$ cat config.mk
export PLATFORM = ihp-sg13g2
export DESIGN_NAME = word_arbiter_8_32
export DESIGN_NICKNAME = d
export VERILOG_FILES = /design/src/rtl/word_arb_pkg.sv /design/src/rtl/rr_picker.sv /design/src/rtl/word_arbiter_8_32.sv
export SDC_FILE = /design/constraint.sdc
export NUM_CORES = 1
export LEC_CHECK = 0
export BUFFER_PORTS_ARGS = -buffer_cell sg13g2_buf_4
export CAP_MARGIN = 40
export CORE_UTILIZATION = 26
export CTS_CLUSTER_DIAMETER = 80
export DETAILED_ROUTE_END_ITERATION = 8
export PLACE_DENSITY = 0.52
export SLEW_MARGIN = 20
export SYNTH_ARGS = -nofsm -noshare
export SYNTH_HDL_FRONTEND = slang
export SYNTH_SLANG_ARGS = --single-unit
export TNS_END_PERCENT = 1
$ cat constraint.sdc
create_clock -name clk_4f -period 1.6 [get_ports clk_4f]
set_clock_uncertainty 0.15 [all_clocks]
set_input_delay 0.4 -clock clk_4f [delete_from_list [all_inputs] [get_ports clk_4f]]
set_output_delay 0.4 -clock clk_4f [all_outputs]
set_load 0.05 [all_outputs]
$ cat src/rtl/word_arb_pkg.sv
// Shared types and constants for the byte-stream word arbiter and its helpers.
package word_arb_pkg;

    typedef enum logic [1:0] {
        IDLE  = 2'd0,
        BURST = 2'd1,
        PAD   = 2'd2
    } arb_state_e;

    localparam int NUM_REQ_DEF        = 4;
    localparam int BYTES_PER_WORD_DEF = 4;
    localparam int CNT_W              = $clog2(BYTES_PER_WORD_DEF);
    localparam int ID_W               = $clog2(NUM_REQ_DEF);
    localparam logic [7:0] PAD_BYTE   = 8'h00;

    // Counter width that stays at least one bit for degenerate sizes.
    function automatic int safe_w(input int n);
        return (n > 1) ? $clog2(n) : 1;
    endfunction

endpackage

$ cat src/rtl/rr_picker.sv
// Combinational rotate-priority encoder: first valid requester at or after rr_ptr,
// wrapping around. Shared by the arbiters of the mux front end.
module rr_picker #(
    parameter int N    = 4,
    parameter int ID_W = $clog2(N)
) (
    input  logic [N-1:0]    req_valid,
    input  logic [ID_W-1:0] rr_ptr,
    output logic [ID_W-1:0] winner,
    output logic            any_valid
);

    function automatic logic [ID_W-1:0] rot(input logic [ID_W-1:0] p, input int k);
        return ID_W'((int'(p) + k) % N);
    endfunction

    // Scan from the farthest position back toward rr_ptr so the nearest valid one wins.
    always_comb begin
        winner    = '0;
        any_valid = |req_valid;
        for (int k = N - 1; k >= 0; k--) begin
            winner = req_valid[rot(rr_ptr, k)] ? rot(rr_ptr, k) : winner;
        end
    end

endmodule

$ cat src/rtl/word_arbiter_8_32.sv
// Round-robin byte arbiter feeding the 8->32 mux; one requester owns a full word per turn.
// Optional stall padding is enabled with the macro WORD_TIMEOUT_EN.
module word_arbiter_8_32
    import word_arb_pkg::*;
#(
    parameter int NUM_REQ        = 4,
    parameter int DATA_W         = 8,
    parameter int BYTES_PER_WORD = 4,
    parameter int TIMEOUT_CYC    = 8
) (
    input  logic                         clk_4f,
    input  logic                         reset,
    input  logic [NUM_REQ-1:0]           req_valid,
    input  logic [NUM_REQ*DATA_W-1:0]    req_data,
    output logic [NUM_REQ-1:0]           req_ready,
    output logic [DATA_W-1:0]            data_out,
    output logic                         valid_out,
    output logic [$clog2(NUM_REQ)-1:0]   grant_id,
    output logic                         word_start,
    output logic                         word_end,
    output logic                         timeout_out
);

    localparam int GID_W  = $clog2(NUM_REQ);
    localparam int BCNT_W = safe_w(BYTES_PER_WORD);
    localparam logic [BCNT_W-1:0] LAST_CNT = BCNT_W'(BYTES_PER_WORD - 1);
    localparam logic [GID_W-1:0]  LAST_ID  = GID_W'(NUM_REQ - 1);

    arb_state_e          state_r;
    arb_state_e          state_s;
    logic [GID_W-1:0]    rr_ptr_r;
    logic [GID_W-1:0]    rr_ptr_s;
    logic [GID_W-1:0]    winner_s;
    logic [GID_W-1:0]    src_s;
    logic [BCNT_W-1:0]   byte_cnt_r;
    logic [BCNT_W-1:0]   byte_cnt_s;
    logic [BCNT_W-1:0]   cur_cnt_s;
    logic                any_valid_s;
    logic                emit_s;
    logic                pad_s;
    logic                last_s;
    logic [NUM_REQ-1:0]  ready_s;
    logic [DATA_W-1:0]   data_s;
`ifdef WORD_TIMEOUT_EN
    localparam int STALL_W = safe_w(TIMEOUT_CYC + 1);
    localparam logic [STALL_W-1:0] STALL_MAX = STALL_W'(TIMEOUT_CYC - 1);
    logic [STALL_W-1:0]  stall_r;
    logic [STALL_W-1:0]  stall_s;
`endif

    rr_picker #(
        .N    (NUM_REQ),
        .ID_W (GID_W)
    ) u_picker (
        .req_valid (req_valid),
        .rr_ptr    (rr_ptr_r),
        .winner    (winner_s),
        .any_valid (any_valid_s)
    );

    assign req_ready = reset ? {NUM_REQ{1'b0}} : ready_s;

    // Grant selection, byte emission and next-state decision for the current cycle.
    always_comb begin
        state_s    = state_r;
        rr_ptr_s   = rr_ptr_r;
        byte_cnt_s = byte_cnt_r;
        cur_cnt_s  = byte_cnt_r;
        ready_s    = '0;
        emit_s     = 1'b0;
        pad_s      = 1'b0;
        src_s      = grant_id;
`ifdef WORD_TIMEOUT_EN
        stall_s    = stall_r;
`endif
        case (state_r)
            IDLE: begin
                cur_cnt_s = '0;
                if (any_valid_s) begin
                    ready_s[winner_s] = 1'b1;
                    emit_s            = 1'b1;
                    src_s             = winner_s;
                end else begin
                    emit_s = 1'b0;
                end
            end
            BURST: begin
                ready_s[grant_id] = 1'b1;
                emit_s            = req_valid[grant_id];
            end
`ifdef WORD_TIMEOUT_EN
            PAD: begin
                emit_s = 1'b1;
                pad_s  = 1'b1;
            end
`endif
            default: begin
                state_s = IDLE;
            end
        endcase

        last_s = (cur_cnt_s == LAST_CNT);
        data_s = pad_s ? DATA_W'(PAD_BYTE) : req_data[src_s*DATA_W +: DATA_W];

        if (emit_s) begin
`ifdef WORD_TIMEOUT_EN
            stall_s = '0;
`endif
            if (last_s) begin
                state_s    = IDLE;
                byte_cnt_s = '0;
                rr_ptr_s   = (src_s == LAST_ID) ? GID_W'(0) : src_s + GID_W'(1);
            end else begin
                state_s    = pad_s ? PAD : BURST;
                byte_cnt_s = cur_cnt_s + BCNT_W'(1);
            end
        end else begin
`ifdef WORD_TIMEOUT_EN
            // A granted requester that keeps stalling forfeits the rest of its word.
            if (state_r == BURST) begin
                if (stall_r == STALL_MAX) begin
                    state_s = PAD;
                    stall_s = '0;
                end else begin
                    stall_s = stall_r + STALL_W'(1);
                end
            end else begin
                stall_s = '0;
            end
`else
            state_s = state_r;
`endif
        end
    end

    // State and registered output stage; data_out and grant_id hold when nothing is emitted.
    always_ff @(posedge clk_4f) begin
        if (reset) begin
            state_r     <= IDLE;
            rr_ptr_r    <= '0;
            byte_cnt_r  <= '0;
            data_out    <= '0;
            valid_out   <= 1'b0;
            grant_id    <= '0;
            word_start  <= 1'b0;
            word_end    <= 1'b0;
            timeout_out <= 1'b0;
`ifdef WORD_TIMEOUT_EN
            stall_r     <= '0;
`endif
        end else begin
            state_r     <= state_s;
            rr_ptr_r    <= rr_ptr_s;
            byte_cnt_r  <= byte_cnt_s;
            data_out    <= emit_s ? data_s : data_out;
            valid_out   <= emit_s;
            grant_id    <= emit_s ? src_s : grant_id;
            word_start  <= emit_s && (cur_cnt_s == BCNT_W'(0));
            word_end    <= emit_s && last_s;
            timeout_out <= pad_s;
`ifdef WORD_TIMEOUT_EN
            stall_r     <= stall_s;
`endif
        end
    end

endmodule

$ cat ihp-sg13g2_excerpts/config.mk
# Some lines of ihp-sg13g2/config.mk
# The design's config.mk overrides what is set with ?=.
export DONT_USE_CELLS += \
sg13g2_lgcp_1 \
sg13g2_sighold \
sg13g2_slgcp_1 \
sg13g2_dfrbp_2
export IO_PLACER_V ?= Metal2
export IO_PLACER_H ?= Metal3
export MIN_ROUTING_LAYER    ?= Metal2
export MAX_ROUTING_LAYER    ?= Metal5
$ cat ihp-sg13g2_excerpts/tech.lef
# Some lines of ihp-sg13g2/lef/sg13g2_tech.lef
LAYER Metal2
  TYPE ROUTING ;
  DIRECTION VERTICAL ;
  PITCH 0.48 ;
  WIDTH 0.20 ;
END Metal2
LAYER Metal3
  TYPE ROUTING ;
  DIRECTION HORIZONTAL ;
  PITCH 0.42 ;
  WIDTH 0.20 ;
END Metal3
LAYER Metal4
  TYPE ROUTING ;
  DIRECTION VERTICAL ;
  PITCH 0.48 ;
  WIDTH 0.20 ;
END Metal4
LAYER Metal5
  TYPE ROUTING ;
  DIRECTION HORIZONTAL ;
  PITCH 0.42 ;
  WIDTH 0.20 ;
END Metal5
# Some lines of ihp-sg13g2/lef/sg13g2_stdcell.lef
SITE CoreSite
  CLASS CORE ;
  SIZE 0.48 BY 3.78 ;
END CoreSite
$ cat ihp-sg13g2_excerpts/setRC.tcl
# Some lines of ihp-sg13g2/setRC.tcl
# Resistance in kohm and capacitance in pF, per um of wire. Final timing uses extracted values instead.
set_layer_rc -layer Metal2 -resistance 2.53519E-03 -capacitance 1.69121E-04
set_layer_rc -layer Metal3 -resistance 1.54329E-03 -capacitance 1.82832E-04
set_layer_rc -layer Metal4 -resistance 6.31424E-04 -capacitance 1.66454E-04
set_layer_rc -layer Metal5 -resistance 6.84051E-04 -capacitance 8.57431E-05
set_wire_rc -signal -resistance 2.07259E-03 -capacitance 1.73072E-04
set_wire_rc -clock -resistance 2.48603E-03 -capacitance 1.44812E-04
$ cat ihp-sg13g2_excerpts/cells.lib
/* An excerpt, not the whole library; the values are those that the flow read. Cells: for some kinds
   of gate, the type with the most total area after synthesis of the first run. Some cells of the
   worst setup path after layout of the first run are included. Some of that path's arcs have their
   delay table, with only the index points near the path's slews and loads. Where several tables fit
   an arc's edges, the slowest sets its delay; tables that set no delay on this path are left out.
   The other tables are samples, cut to their first index points. Everything else is left out. */
/* ihp-sg13g2/lib/sg13g2_stdcell_typ_1p20V_25C.lib */
library (sg13g2_stdcell_typ_1p20V_25C) {
  delay_model : table_lookup;
  capacitive_load_unit (1,pf);
  leakage_power_unit : "1pW";
  time_unit : "1ns";
  voltage_unit : "1V";
  nom_temperature : 25;
  nom_voltage : 1.2;
  operating_conditions (sg13g2_stdcell_typ_1p20V_25C) {
    process : 1;
    temperature : 25;
    voltage : 1.2;
  }
  lu_table_template (TIMING_DELAY_7x7ds1) {
    variable_1 : input_net_transition;
    variable_2 : total_output_net_capacitance;
  }
  power_lut_template (passive_POWER_7x1ds1) {
    variable_1 : input_transition_time;
  }
  cell (sg13g2_a21oi_1) {
    area : 9.072;
    cell_leakage_power : 114.477;
    pin (Y) {
      direction : "output";
      function : "!((A1*A2)+B1)";
    }
    pin (A1) {
      direction : "input";
      capacitance : 0.00301392;
      rise_capacitance : 0.00298592;
      fall_capacitance : 0.00304192;
    }
    pin (A2) {
      direction : "input";
      capacitance : 0.00304949;
      rise_capacitance : 0.00309582;
      fall_capacitance : 0.00300316;
    }
    pin (B1) {
      direction : "input";
      capacitance : 0.00287829;
      rise_capacitance : 0.0029488;
      fall_capacitance : 0.00280779;
    }
  }
  cell (sg13g2_a21oi_2) {
    area : 14.5152;
    pin (Y) {
      direction : "output";
      function : "!((A1*A2)+B1)";
      timing () {
        related_pin : "A1";
        timing_sense : negative_unate;
        timing_type : combinational;
        cell_rise (TIMING_DELAY_7x7ds1) {
          index_1 ("0.0186, 0.0966, 0.174");
          index_2 ("0.001, 0.0468");
          values ( \
            "0.0426892, 0.17852", \
            "0.0672979, 0.210893", \
            "0.0802396, 0.238021" \
          );
        }
      }
    }
    pin (A1) {
      direction : "input";
      capacitance : 0.00581304;
      rise_capacitance : 0.00575811;
      fall_capacitance : 0.00586796;
    }
    pin (A2) {
      direction : "input";
      capacitance : 0.00608028;
      rise_capacitance : 0.00617136;
      fall_capacitance : 0.0059892;
    }
    pin (B1) {
      direction : "input";
      capacitance : 0.00564011;
      rise_capacitance : 0.00578165;
      fall_capacitance : 0.00549856;
    }
  }
  cell (sg13g2_a221oi_1) {
    area : 14.5152;
    pin (Y) {
      direction : "output";
      function : "!((A1*A2)+(B1*B2)+C1)";
      timing () {
        related_pin : "B2";
        timing_sense : negative_unate;
        timing_type : combinational;
        when : "(A1 * !A2 * B1 * !C1)";
        cell_rise (TIMING_DELAY_7x7ds1) {
          index_1 ("0.0186, 0.0966");
          index_2 ("0.001, 0.0234, 0.039");
          values ( \
            "0.107336, 0.3069, 0.444153", \
            "0.136267, 0.33759, 0.475176" \
          );
        }
      }
    }
    pin (A1) {
      direction : "input";
      capacitance : 0.00296655;
      rise_capacitance : 0.00294125;
      fall_capacitance : 0.00299185;
    }
    pin (A2) {
      direction : "input";
      capacitance : 0.00300247;
      rise_capacitance : 0.00305076;
      fall_capacitance : 0.00295419;
    }
    pin (B1) {
      direction : "input";
      capacitance : 0.00292453;
      rise_capacitance : 0.00291621;
      fall_capacitance : 0.00293285;
    }
    pin (B2) {
      direction : "input";
      capacitance : 0.00302059;
      rise_capacitance : 0.00308525;
      fall_capacitance : 0.00295594;
    }
    pin (C1) {
      direction : "input";
      capacitance : 0.0028559;
      rise_capacitance : 0.00293337;
      fall_capacitance : 0.00277843;
    }
  }
  cell (sg13g2_buf_16) {
    area : 45.36;
    pin (X) {
      direction : "output";
      function : "A";
      timing () {
        related_pin : "A";
        timing_sense : positive_unate;
        timing_type : combinational;
        cell_fall (TIMING_DELAY_7x7ds1) {
          index_1 ("0.0186, 0.0966");
          index_2 ("0.001, 0.3744");
          values ( \
            "0.0631229, 0.12956", \
            "0.100157, 0.167888" \
          );
        }
      }
    }
    pin (A) {
      direction : "input";
      capacitance : 0.0170499;
      rise_capacitance : 0.0173358;
      fall_capacitance : 0.016764;
    }
  }
  cell (sg13g2_buf_2) {
    area : 9.072;
    pin (X) {
      direction : "output";
      function : "A";
      timing () {
        related_pin : "A";
        timing_sense : positive_unate;
        timing_type : combinational;
        cell_rise (TIMING_DELAY_7x7ds1) {
          index_1 ("0.0966, 0.174");
          index_2 ("0.001, 0.0468");
          values ( \
            "0.0935084, 0.164723", \
            "0.117733, 0.190429" \
          );
        }
      }
    }
    pin (A) {
      direction : "input";
      capacitance : 0.00261926;
      rise_capacitance : 0.002663;
      fall_capacitance : 0.00257552;
    }
  }
  cell (sg13g2_dfrbpq_1) {
    area : 48.9888;
    cell_leakage_power : 510.516;
    pin (Q) {
      direction : "output";
      function : "IQ";
    }
    pin (CLK) {
      direction : "input";
      capacitance : 0.00276968;
      rise_capacitance : 0.00296935;
      fall_capacitance : 0.00253673;
      internal_power () {
        rise_power (passive_POWER_7x1ds1) {
          index_1 ("0.0186, 0.0966, 0.174");
          values ( \
            "0.0110468, 0.0106605, 0.0106869" \
          );
        }
      }
    }
    pin (D) {
      direction : "input";
      capacitance : 0.00141962;
      rise_capacitance : 0.00140953;
      fall_capacitance : 0.00142972;
    }
    pin (RESET_B) {
      direction : "input";
      capacitance : 0.00508666;
      rise_capacitance : 0.00509659;
      fall_capacitance : 0.00507838;
    }
    ff (IQ,IQN) {
      clear : "RESET_B'";
      clocked_on : "CLK";
      next_state : "D";
    }
  }
  cell (sg13g2_nor2_2) {
    area : 10.8864;
    pin (Y) {
      direction : "output";
      function : "!(A+B)";
      timing () {
        related_pin : "A";
        timing_sense : negative_unate;
        timing_type : combinational;
        cell_fall (TIMING_DELAY_7x7ds1) {
          index_1 ("0.0186, 0.0966");
          index_2 ("0.001, 0.0234");
          values ( \
            "0.0236448, 0.0508169", \
            "0.0488899, 0.091966" \
          );
        }
      }
    }
    pin (A) {
      direction : "input";
      capacitance : 0.00580332;
      rise_capacitance : 0.0057576;
      fall_capacitance : 0.00584904;
    }
    pin (B) {
      direction : "input";
      capacitance : 0.00560432;
      rise_capacitance : 0.00575112;
      fall_capacitance : 0.00545751;
    }
  }
  cell (sg13g2_nor2b_2) {
    area : 12.7008;
    pin (Y) {
      direction : "output";
      function : "!(A+!B_N)";
      timing () {
        related_pin : "B_N";
        timing_sense : positive_unate;
        timing_type : combinational;
        cell_fall (TIMING_DELAY_7x7ds1) {
          index_1 ("0.0186, 0.0966");
          index_2 ("0.001, 0.0468");
          values ( \
            "0.0700496, 0.129777", \
            "0.10684, 0.167617" \
          );
        }
      }
    }
    pin (A) {
      direction : "input";
      capacitance : 0.00567165;
      rise_capacitance : 0.00582798;
      fall_capacitance : 0.00551533;
    }
    pin (B_N) {
      direction : "input";
      capacitance : 0.00268047;
      rise_capacitance : 0.00272502;
      fall_capacitance : 0.00263592;
    }
  }
  cell (sg13g2_o21ai_1) {
    area : 9.072;
    cell_leakage_power : 126.64;
    pin (Y) {
      direction : "output";
      function : "!((A1+A2)*B1)";
    }
    pin (A1) {
      direction : "input";
      capacitance : 0.00337155;
      rise_capacitance : 0.00346418;
      fall_capacitance : 0.00327892;
    }
    pin (A2) {
      direction : "input";
      capacitance : 0.0033406;
      rise_capacitance : 0.00352754;
      fall_capacitance : 0.00315366;
    }
    pin (B1) {
      direction : "input";
      capacitance : 0.00320963;
      rise_capacitance : 0.00329962;
      fall_capacitance : 0.00311964;
    }
  }
  cell (sg13g2_or3_1) {
    area : 12.7008;
    pin (X) {
      direction : "output";
      function : "(A+B+C)";
      timing () {
        related_pin : "C";
        timing_sense : positive_unate;
        timing_type : combinational;
        cell_fall (TIMING_DELAY_7x7ds1) {
          index_1 ("0.0186, 0.0966, 0.174");
          index_2 ("0.001, 0.0234");
          values ( \
            "0.11264, 0.18736", \
            "0.141305, 0.216676", \
            "0.164365, 0.241043" \
          );
        }
      }
    }
    pin (A) {
      direction : "input";
      capacitance : 0.00259423;
      rise_capacitance : 0.00260481;
      fall_capacitance : 0.00258366;
    }
    pin (B) {
      direction : "input";
      capacitance : 0.00252763;
      rise_capacitance : 0.00256438;
      fall_capacitance : 0.00249088;
    }
    pin (C) {
      direction : "input";
      capacitance : 0.00240308;
      rise_capacitance : 0.00249939;
      fall_capacitance : 0.00230678;
    }
  }
}
# Use of the excerpt's cells after synthesis of the first run

Instances and area:

| cell type                     | count | area of all instances (um2) |
|---|---|---|
| dfrbpq_1                      | 18    | 881.8 |
| a21oi_1                       | 25    | 226.8 |
| o21ai_1                       | 21    | 190.5 |
| a221oi_1                      | 10    | 145.2 |
| or3_1                         | 3     | 38.1 |
| buf_2                         | 2     | 18.1 |
| a21oi_2                       | 1     | 14.5 |
| types not in the excerpt (22) | 107   | 1035.9 |
| total                         | 187   | 2550.9 |

# Worst setup path after layout of the first run, arc by arc

Extracted parasitics: loads include the wires, and delays are computed at the effective capacitance, not at the whole load.

Path type: input to output
Input arrival: 0.4000 ns

Arc by arc:

| cell type | arc      | transitions  | input wire delay (ns) | slew at the input (ns) | load (pF) | arc delay (ns) | arrival at the output (ns) |
|---|---|---|---|---|---|---|---|
| buf_16    | A -> X   | fall -> fall | 0.0002                | 0.0004                 | 0.0231    | 0.0584         | 0.4586 |
| nor2b_2   | B_N -> Y | fall -> fall | 0.0002                | 0.0196                 | 0.0076    | 0.0791         | 0.5380 |
| a221oi_1  | B2 -> Y  | fall -> rise | 0.0000                | 0.0291                 | 0.0046    | 0.1429         | 0.6809 |
| buf_2     | A -> X   | rise -> rise | 0.0000                | 0.1243                 | 0.0162    | 0.1259         | 0.8069 |
| nor2_2    | A -> Y   | rise -> fall | 0.0002                | 0.0466                 | 0.0170    | 0.0560         | 0.8630 |
| or3_1     | C -> X   | fall -> fall | 0.0003                | 0.0489                 | 0.0065    | 0.1422         | 1.0056 |
| a21oi_2   | A1 -> Y  | fall -> rise | 0.0001                | 0.0435                 | 0.0103    | 0.0786         | 1.0843 |
| buf_8     | A -> X   | rise -> rise | 0.0001                | 0.0699                 | 0.0532    | 0.1009         | 1.1854 |

Data arrival time: 1.1862 ns
Required time: 1.0500 ns
Setup slack: -0.1362 ns

==> results.py, run 1 <==
metrics = {
    "job": {
        "cap_violations": 0,
    },
    "pwr": {
        "p_seq_frac": 0.514,
        "p_per_area_nw_per_um2": 328,
        "p_int_mw": 0.975,
        "clkPwrFrac": 0.178,
        "p_comb_frac": 0.308,
        "leakage_nw": 359,
        "ir_drop_mv": 2.61,
        "netSwitchingPower_mw": 0.333,
        "switching_share": 0.255,
    },
    "worst_setup_path": {
        "worstPathMaxFanout": 5,
        "worst_ep_arrival_time_ps": 1190,
        "cp-end-kind": "output port",
        "r2r_cells": 8,
        "cp.required_ps": 1050,
        "path_class": "input pin to output port",
        "cp-start-kind": "input pin",
    },
    "clock_network": {
        "hold_buffers": 0,
        "clk_path_buf_depth": 2,
        "htreeDepth": 2,
        "clk_pin_slew_ps": 40,
        "cts_made_buffers": 5,
        "insertion_delay_ps": 190,
        "cts.sinks": 18,
        "cts_tree": "built",
        "clockRootBuffer": "buf_4",
    },
    "routing": {
        "dr.pass1.iters": 4,
        "drc": 0,
        "post_drt_wl_per_cell_um": 22.5,
        "via_per_inst": 5.03,
        "vias": 1495,
        "drtIter0Drc": 74,
        "drt-total-wl_um": 6680,
        "drtAntennaViolNets": 0,
    },
    "status": {
        "violations": "setup timing",
        "status": "finished, violations left",
    },
    "grt": {
        "grt_max_degree": 9,
        "grt_overflow_total": 0,
        "grt_pass1_vias": 1621,
        "grt_pass1_wl_um": 10400,
        "grt_util_all_layers": 0.0527,
        "antenna_found_initial": 0,
    },
    "floorplanning": {
        "die_area_um2": 18000,
        "fp-row-count": 25,
        "chipWidth_um": 134,
        "core_um2": 9300,
        "tap_cells": 0,
        "io_pins": 56,
        "dieHeight_um": 134,
        "start_util": 0.274,
    },
    "yosys": {
        "yosysUniqueCellTypes": 29,
        "synth_top_area_share": 0.346,
        "synthTopCellsByCount": "a21oi_1, o21ai_1, inv_1",
        "synth_seq_cells": 18,
        "yosys.area.top_type": "dfrbpq_1",
        "synth_flop_cell": "dfrbpq_1",
        "synth_cells": 187,
        "ys_seq_area_frac": 0.346,
        "netlist_area_um2": 2550,
        "yosysMostFrequentCell": "a21oi_1",
        "yosys_warnings": 1,
        "synth_area_leaders": "dfrbpq_1, a21oi_1, o21ai_1",
        "avgSynthCellArea_um2": 13.6,
    },
    "placed_design": {
        "gp_congestion": 0.493,
        "port_buffers": 54,
        "dp_hpwl_um": 5690,
        "pre_cts_ws_ps": -249,
    },
    "sta": {
        "period_needed_ps": 1740,
        "worst_pin_slew_ps": 208,
        "drv_slew": 0,
        "finalSetupViolations": 4,
        "relSlewSlack": 0.917,
        "max_freq_mhz": 576,
        "setup_slack_ps": -136,
        "tns_ps": -508,
        "drv_fanout": 0,
        "grt_setup_unrepaired": "true",
        "min_period_over_period": 1.09,
        "finalHoldViolations": 0,
    },
    "hold_path": {
        "hold_path_depth": 2,
        "hp-class": "register to register",
    },
    "layout": {
        "nets": 335,
        "area_growth_pct": 56.3,
        "layout-drive-gt1-share": 0.293,
        "diodes": 0,
    },
}
==> area by class of cell <==
| cell class | instances | area, um2 |
|---|---|---|
| Clock buffer | 5 | 72.6 |
| Clock inverter | 2 | 10.9 |
| Fill cell | 593 | 5310 |
| Inverter | 20 | 109 |
| Multi-Input combinational cell | 133 | 1440 |
| Sequential cell | 18 | 882 |
| Tie cell | 19 | 138 |
| Timing Repair Buffer | 100 | 1330 |
==> worst max-delay path, cell delays in order <==
cell      delay (ps)
buf_16            60
nor2b_2           80
a221oi_1         140
buf_2            130
nor2_2            60
or3_1            140
a21oi_2           80
buf_8            100
==> cell families (layout without fill, tap and decap cells) <==
| group | count (synthesis) | after routing | share of synthesized area |
|---|---|---|---|
| multiplexers | 9 | 9 | 0.0640 |
| AO/OA/AOI/OAI | 61 | 61 | 0.243 |
| XOR/XNOR | 1 | 1 | 0.00569 |
| flip-flops | 18 | 18 | 0.346 |
| buffers and inverters | 34 | 127 | 0.109 |
| AND/OR/NAND/NOR | 62 | 62 | 0.227 |
| other | 2 | 19 | 0.00569 |
==> final timing paths <==
check,startpoint,to,slack [ps]
max,req_valid[2],req_ready[1],-140
min,data_out[6],data_out[6],190
min reg2reg,data_out[6],data_out[6],190
max reg2reg,rr_ptr_r[0],data_out[0],150
==> metrics by stage <==
step                      std cells  power [mW]   util  instance area, um2  hold slack [ps]
final                           297        1.31  0.429                3990              195
after detailed placement        288        1.06  0.399                3710              179
after CTS                       297        1.31  0.422                3920              199
after global routing            297        1.38  0.429                3990              220
after global placement          288        1.06  0.399                3710              178
after floorplan                 204       0.903      -                2700              154
==> sequential cells by signal (all words and copies together) (netlist names) <==
| name | cells |
|---|---|
| byte_cnt_r | 2 |
| rr_ptr_r | 2 |
| word_end | 1 |
| state_r | 1 |
| grant_id | 2 |
| data_out | 8 |
| word_start | 1 |
| valid_out | 1 |
==> power groups by stage <==
stage | clock network (mW) | logic (mW) | registers, mW
4_1_cts | 0.241 | 0.399 | 0.673
5_1_grt | 0.264 | 0.437 | 0.675
6_report | 0.233 | 0.403 | 0.673
2_1_floorplan | 0 | 0.176 | 0.727
3_3_place_gp | 0 | 0.381 | 0.679
3_5_place_dp | 0 | 0.382 | 0.680
==> cells in the final DEF, fill, tap and decap left out, drive strengths merged <==
cell / synthesis / final
a21oi: 26 / 26
a221oi: 10 / 10
a22oi: 4 / 4
and2: 4 / 4
and3: 2 / 2
and4: 1 / 1
buf: 14 / 105
dfrbpq: 18 / 18
inv: 20 / 22
mux2: 9 / 9
nand2: 7 / 7
nand2b: 6 / 6
nand3: 2 / 2
nand3b: 1 / 1
nor2: 15 / 15
nor2b: 12 / 12
nor3: 3 / 3
nor4: 4 / 4
o21ai: 21 / 21
or2: 2 / 2
or3: 3 / 3
tiehi: 1 / 18
tielo: 1 / 1
xor2: 1 / 1
==> routing by layer <==
layer   vias up  wire (um)  track usage
Metal4        0          6            0
Metal2      624       3800        0.130
Metal5        -          0            0
Metal3        4       2880       0.0857
Metal1      867          -            -
==> repair_timing <==
item	in CTS	in global routing
gates cloned	0	0
setup buffers	2	0
endpoints found under the setup margin	8	12
pin swaps	8	6
gates resized for setup	14	8
Power figures use the tool's default switching activity.
==> run 2, diff against run 1 <==
--- a/config.mk
+++ b/config.mk
@@ -8,9 +8,9 @@
 export BUFFER_PORTS_ARGS = -buffer_cell sg13g2_buf_4
 export CAP_MARGIN = 40
 export CORE_UTILIZATION = 26
-export CTS_CLUSTER_DIAMETER = 80
 export DETAILED_ROUTE_END_ITERATION = 8
 export PLACE_DENSITY = 0.52
+export RECOVER_POWER = 25
 export SLEW_MARGIN = 20
 export SYNTH_ARGS = -nofsm -noshare
 export SYNTH_HDL_FRONTEND = slang
==> run 2 against run 1 <==
Compared with the run above: the flow still finishes with violations (setup timing); die area unchanged; first-iteration DRC count increased by 16%; sequential share of layout area increased by 0.24 points; setup slack about the same; core utilization decreased by 0.47 points; final cell count unchanged; critical path type unchanged.
==> results.py, run 2 (synthesized netlist as in run 1, its figures left out) <==
metrics = {
    "status": {
        "status": "finished, violations left",
        "violations": "setup timing",
    },
    "layout": {
        "largest-register": "data_out",
        "nets": 335,
        "final_area_um2": 3940,
        "final_common_cell": "buf_4",
        "largest_reg_flops": 8,
        "layout-drive-gt1-share": 0.273,
        "final_cell_count_no_fill": 297,
        "layout_common_cells": "buf_4, buf_1, inv_1",
        "finish.utilization": 0.424,
        "area_growth_pct": 54.6,
        "diodes": 0,
    },
    "worst_setup_path": {
        "cp-end-kind": "output port",
        "worstPathMaxFanout": 5,
        "cp-start-kind": "input pin",
        "path_class": "input pin to output port",
        "cp.required_ps": 1050,
        "worst_ep_arrival_time_ps": 1190,
    },
    "job": {
        "cap_violations": 0,
    },
    "sta": {
        "worst_pin_slew_ps": 230,
        "drv_slew": 0,
        "whs_ps": 191,
        "setup_slack_ps": -136,
        "relSlewSlack": 0.908,
        "period_needed_ps": 1740,
        "grt_setup_unrepaired": "true",
        "drv_fanout": 0,
        "finalHoldViolations": 0,
        "min_period_over_period": 1.09,
        "max_freq_mhz": 576,
        "finalSetupViolations": 4,
    },
    "routing": {
        "dr.pass1.iters": 4,
        "drc": 0,
        "via_per_inst": 5.09,
        "drt-total-wl_um": 6700,
        "vias": 1511,
        "post_drt_wl_per_cell_um": 22.6,
        "drtAntennaViolNets": 0,
        "drtIter0Drc": 86,
    },
    "clock_network": {
        "cts_made_buffers": 5,
        "htreeDepth": 2,
        "clk_path_buf_depth": 2,
        "hold_buffers": 0,
        "cts.sinks": 18,
        "clk_pin_slew_ps": 40,
        "clockRootBuffer": "buf_4",
        "cts_tree": "built",
        "insertion_delay_ps": 190,
    },
    "placed_design": {
        "place_inst": 288,
        "pre_cts_ws_ps": -249,
        "dp_hpwl_um": 5690,
        "gp_congestion": 0.493,
        "port_buffers": 54,
        "dpl_cell_area_um2": 3710,
    },
    "floorplanning": {
        "start_util": 0.274,
        "io_pins": 56,
        "chipWidth_um": 134,
        "die_area_um2": 18000,
        "tap_cells": 0,
        "fp-row-count": 25,
        "core_um2": 9300,
        "dieHeight_um": 134,
    },
    "grt": {
        "antenna_found_initial": 0,
        "grt_pass1_wl_um": 10400,
        "grt_max_degree": 9,
        "grt_util_all_layers": 0.0527,
        "grt_pass1_vias": 1621,
        "grt_overflow_total": 0,
    },
    "pwr": {
        "clkPwrFrac": 0.179,
        "p_comb_frac": 0.303,
        "p_int_mw": 0.966,
        "switching_share": 0.256,
        "netSwitchingPower_mw": 0.333,
        "ir_drop_mv": 2.62,
        "leakage_nw": 360,
        "p_seq_frac": 0.517,
        "p_per_area_nw_per_um2": 329,
    },
    "hold_path": {
        "hp-class": "register to register",
    },
}
run 2: cell count changes in the layout (fill, tap and decap cells not counted):
cell,change
buf_1,+6
buf_4,-6
run 2: layout make-up:
class                      count  area (um2)
fill                         599        5350
multi-input combinational    133        1440
timing repair buffer         100        1290
sequential                    18         882
tie                           19         138
inverter                      20         109
clock buffer                   5        72.6
clock inverter                 2        10.9
run 2: what timing repair did:
action,in CTS,in global routing
setup buffers,2,0
resized for setup,14,8
endpoints found under the setup margin,8,12
pin swaps,8,6
hold endpoints to repair,0,0
run 2: worst max-delay path, cell delays in order:
cell and delay [ps]:
buf_16 60, nor2b_2 80, a221oi_1 140, buf_2 130, nor2_2 60, or3_1 140
a21oi_2 80, buf_8 100
run 2: power groups by stage:
| stage | Clock, mW | Sequential (mW) | Combinational [mW] |
|---|---|---|---|
| final | 0.233 | 0.672 | 0.394 |
| after global placement | 0 | 0.679 | 0.381 |
| after detailed placement | 0 | 0.680 | 0.382 |
| after CTS | 0.241 | 0.673 | 0.399 |
| after floorplan | 0 | 0.727 | 0.176 |
| after global routing | 0.264 | 0.675 | 0.429 |
run 2: path summary, 6_finish.rpt:
kind / start / end / slack, ps / depth (start not counted)
worst min-delay path: data_out[6] / data_out[6] / 190 / 2
worst max-delay path: req_valid[2] / req_ready[1] / -140 / 8
worst max register to register: rr_ptr_r[0] / data_out[0] / 140 / 8
worst min register to register: data_out[6] / data_out[6] / 190 / 2
run 2: stage by stage:
| step | total power [mW] | TNS [ps] |
|---|---|---|
| 3_3_place_gp | 1.06 | -3080 |
| 4_1_cts | 1.31 | -535 |
| 5_1_grt | 1.37 | -911 |
| 2_1_floorplan | 0.903 | -43.6 |
| 6_report | 1.30 | -513 |
| 3_5_place_dp | 1.06 | -2920 |
run 2: layer usage:
layer	global-route usage	vias to the layer above	wire, um
Metal5	0	-	0
Metal4	0	0	6
Metal3	0.0857	2	2900
Metal2	0.130	643	3790
Metal1	-	866	-
==> run 3, diff against run 2 <==
--- a/config.mk
+++ b/config.mk
@@ -9,6 +9,7 @@
 export CAP_MARGIN = 40
 export CORE_UTILIZATION = 26
 export DETAILED_ROUTE_END_ITERATION = 8
+export GPL_TIMING_DRIVEN = 0
 export PLACE_DENSITY = 0.52
 export RECOVER_POWER = 25
 export SLEW_MARGIN = 20
==> constraint.sdc (replaced) <==
create_clock -name clk_4f -period 1.6 [get_ports clk_4f]
set_clock_uncertainty 0.15 [all_clocks]
set_input_delay 0.08 -clock clk_4f [delete_from_list [all_inputs] [get_ports clk_4f]]
set_output_delay 0.08 -clock clk_4f [all_outputs]
set_load 0.05 [all_outputs]
==> run 3 against run 2 <==
Compared with the run above: the run now ends clean; design area shrank 4.5%; first-iteration DRC count grew 14%; core utilization shrank 1.9 points; clock-buffer cell count is the same; global-route usage grew 0.21 points; register-to-register slack lost 50 ps; setup slack gained 220 ps; maximum frequency grew 15%; die area is the same; non-clock buffer count shrank 18; via count grew 0.33%; highest routed layer unchanged.
==> results.py, run 3 (synthesized netlist as in run 1, its figures left out) <==
metrics = {
    "clock_network": {
        "htreeDepth": 2,
        "cts_made_buffers": 5,
        "cts_tree": "built",
        "clk_path_buf_depth": 2,
        "insertion_delay_ps": 190,
        "clockRootBuffer": "buf_4",
        "clk_pin_slew_ps": 40,
        "cts.sinks": 18,
    },
    "grt": {
        "grt_overflow_total": 0,
        "grt_max_degree": 9,
        "grt_util_all_layers": 0.0548,
        "grt_pass1_wl_um": 10600,
        "grt_pass1_vias": 1583,
        "antenna_found_initial": 0,
    },
    "floorplanning": {
        "core_um2": 9300,
        "fp-row-count": 25,
        "io_pins": 56,
        "start_util": 0.274,
        "dieHeight_um": 134,
        "tap_cells": 0,
        "chipWidth_um": 134,
        "die_area_um2": 18000,
    },
    "routing": {
        "drt-total-wl_um": 7050,
        "via_per_inst": 5.43,
        "wl_metal3_um": 2980,
        "vias": 1516,
        "dr.pass1.iters": 4,
        "drtIter0Drc": 98,
        "wl_metal2_um": 4000,
        "drtAntennaViolNets": 0,
        "drc": 0,
        "post_drt_wl_per_cell_um": 25.3,
        "route.metal4.wl_um": 60,
    },
    "layout": {
        "largest_reg_flops": 8,
        "largest-register": "data_out",
        "final_common_cell": "buf_4",
        "layout_common_cells": "buf_4, a21oi_1, inv_1",
        "area_growth_pct": 47.7,
        "layout-drive-gt1-share": 0.262,
        "nets": 317,
        "fillCellCount": 632,
        "diodes": 0,
    },
    "sta": {
        "relSlewSlack": 0.857,
        "finalSetupViolations": 0,
        "worst_pin_slew_ps": 357,
        "drv_slew": 0,
        "finalHoldViolations": 0,
        "drv_fanout": 0,
        "min_period_over_period": 0.945,
        "max_freq_mhz": 661,
        "whs_ps": 6.69,
        "period_needed_ps": 1510,
        "grt_setup_unrepaired": "true",
        "tns_ps": 0,
        "setup_slack_ps": 87.7,
    },
    "pwr": {
        "p_per_area_nw_per_um2": 345,
        "ir_drop_mv": 2.63,
        "leakage_nw": 362,
        "fin_total_pwr_mw": 1.30,
    },
    "worst_setup_path": {
        "startpoint": "state_r[0]",
        "cp-end-kind": "register",
        "path_class": "register to register",
        "worstPathMaxFanout": 8,
        "regToRegSetupSlack_ps": 90,
        "endpoint": "data_out[4]",
        "r2r-start": "state_r[0]",
        "r2r_cells": 12,
        "worst_ep_arrival_time_ps": 1420,
        "r2r-end": "data_out[4]",
        "cp-start-kind": "register",
        "cp.required_ps": 1510,
    },
    "placed_design": {
        "dp_hpwl_um": 5750,
        "port_buffers": 54,
        "pre_cts_ws_ps": -452,
        "gp_congestion": 0.488,
    },
    "job": {
        "cap_violations": 0,
    },
    "status": {
        "status": "finished, final reports clean",
    },
    "hold_path": {
        "hp-class": "input pin to register",
    },
}
## run 3: how the worst min path moves through the flow
stage / from / endpoint / cells past startpoint
after floorplan: reset / valid_out / 1
after global placement: reset / valid_out / 2
after detailed placement: reset / valid_out / 2
after CTS: req_data[21] / data_out[5] / 3
after global routing: req_data[21] / data_out[5] / 3
final: req_data[21] / data_out[5] / 3
## run 3: layout make-up
| type | instances | area [um2] | area share |
|---|---|---|---|
| buffer | 14 | 185 | 0.0491 |
| multi-input combinational | 133 | 1400 | 0.370 |
| clock buffer | 5 | 72.6 | 0.0193 |
| clock inverter | 2 | 10.9 | 0.00289 |
| timing repair buffer | 68 | 971 | 0.258 |
| tie | 19 | 138 | 0.0366 |
| inverter | 20 | 109 | 0.0289 |
| sequential | 18 | 885 | 0.235 |
## run 3: stage by stage
step / util / area (um2) / cells
2_1_floorplan: - / 2670 / 204
3_3_place_gp: 0.372 / 3460 / 258
3_5_place_dp: 0.379 / 3520 / 267
4_1_cts: 0.399 / 3710 / 278
5_1_grt: 0.405 / 3770 / 279
6_report: 0.405 / 3770 / 279
## run 3: worst max-delay path, cell delays in order, from the launching register on
cell      delay [ps]
dfrbpq_2         200
buf_8             90
buf_16            70
nand2b_1          80
nor4_1           150
a221oi_1          90
buf_4            120
buf_16            80
buf_8             80
buf_16            70
nor2b_1           50
a221oi_1          50
a21oi_1          100
## run 3: power breakdown
| part | total (mW) | switching, mW | internal (mW) |
|---|---|---|---|
| Sequential | 0.673 | 0.0171 | 0.656 |
| Combinational | 0.399 | 0.206 | 0.192 |
| Clock | 0.226 | 0.107 | 0.119 |
## run 3: layer usage
layer / vias up / global-route usage / part of all wire
Metal1: 834 / - / -
Metal2: 662 / 0.139 / 0.57
Metal3: 20 / 0.0861 / 0.42
Metal4: 0 / 0 / 0.0085
Metal5: - / 0 / 0
## run 3: what timing repair did
action	CTS	global route
setup buffers	2	1
gates resized for setup	10	10
pin swaps	1	1
hold endpoints to repair	4	0
hold buffers	2	0
cloned	0	0
endpoints found under the setup margin	14	13
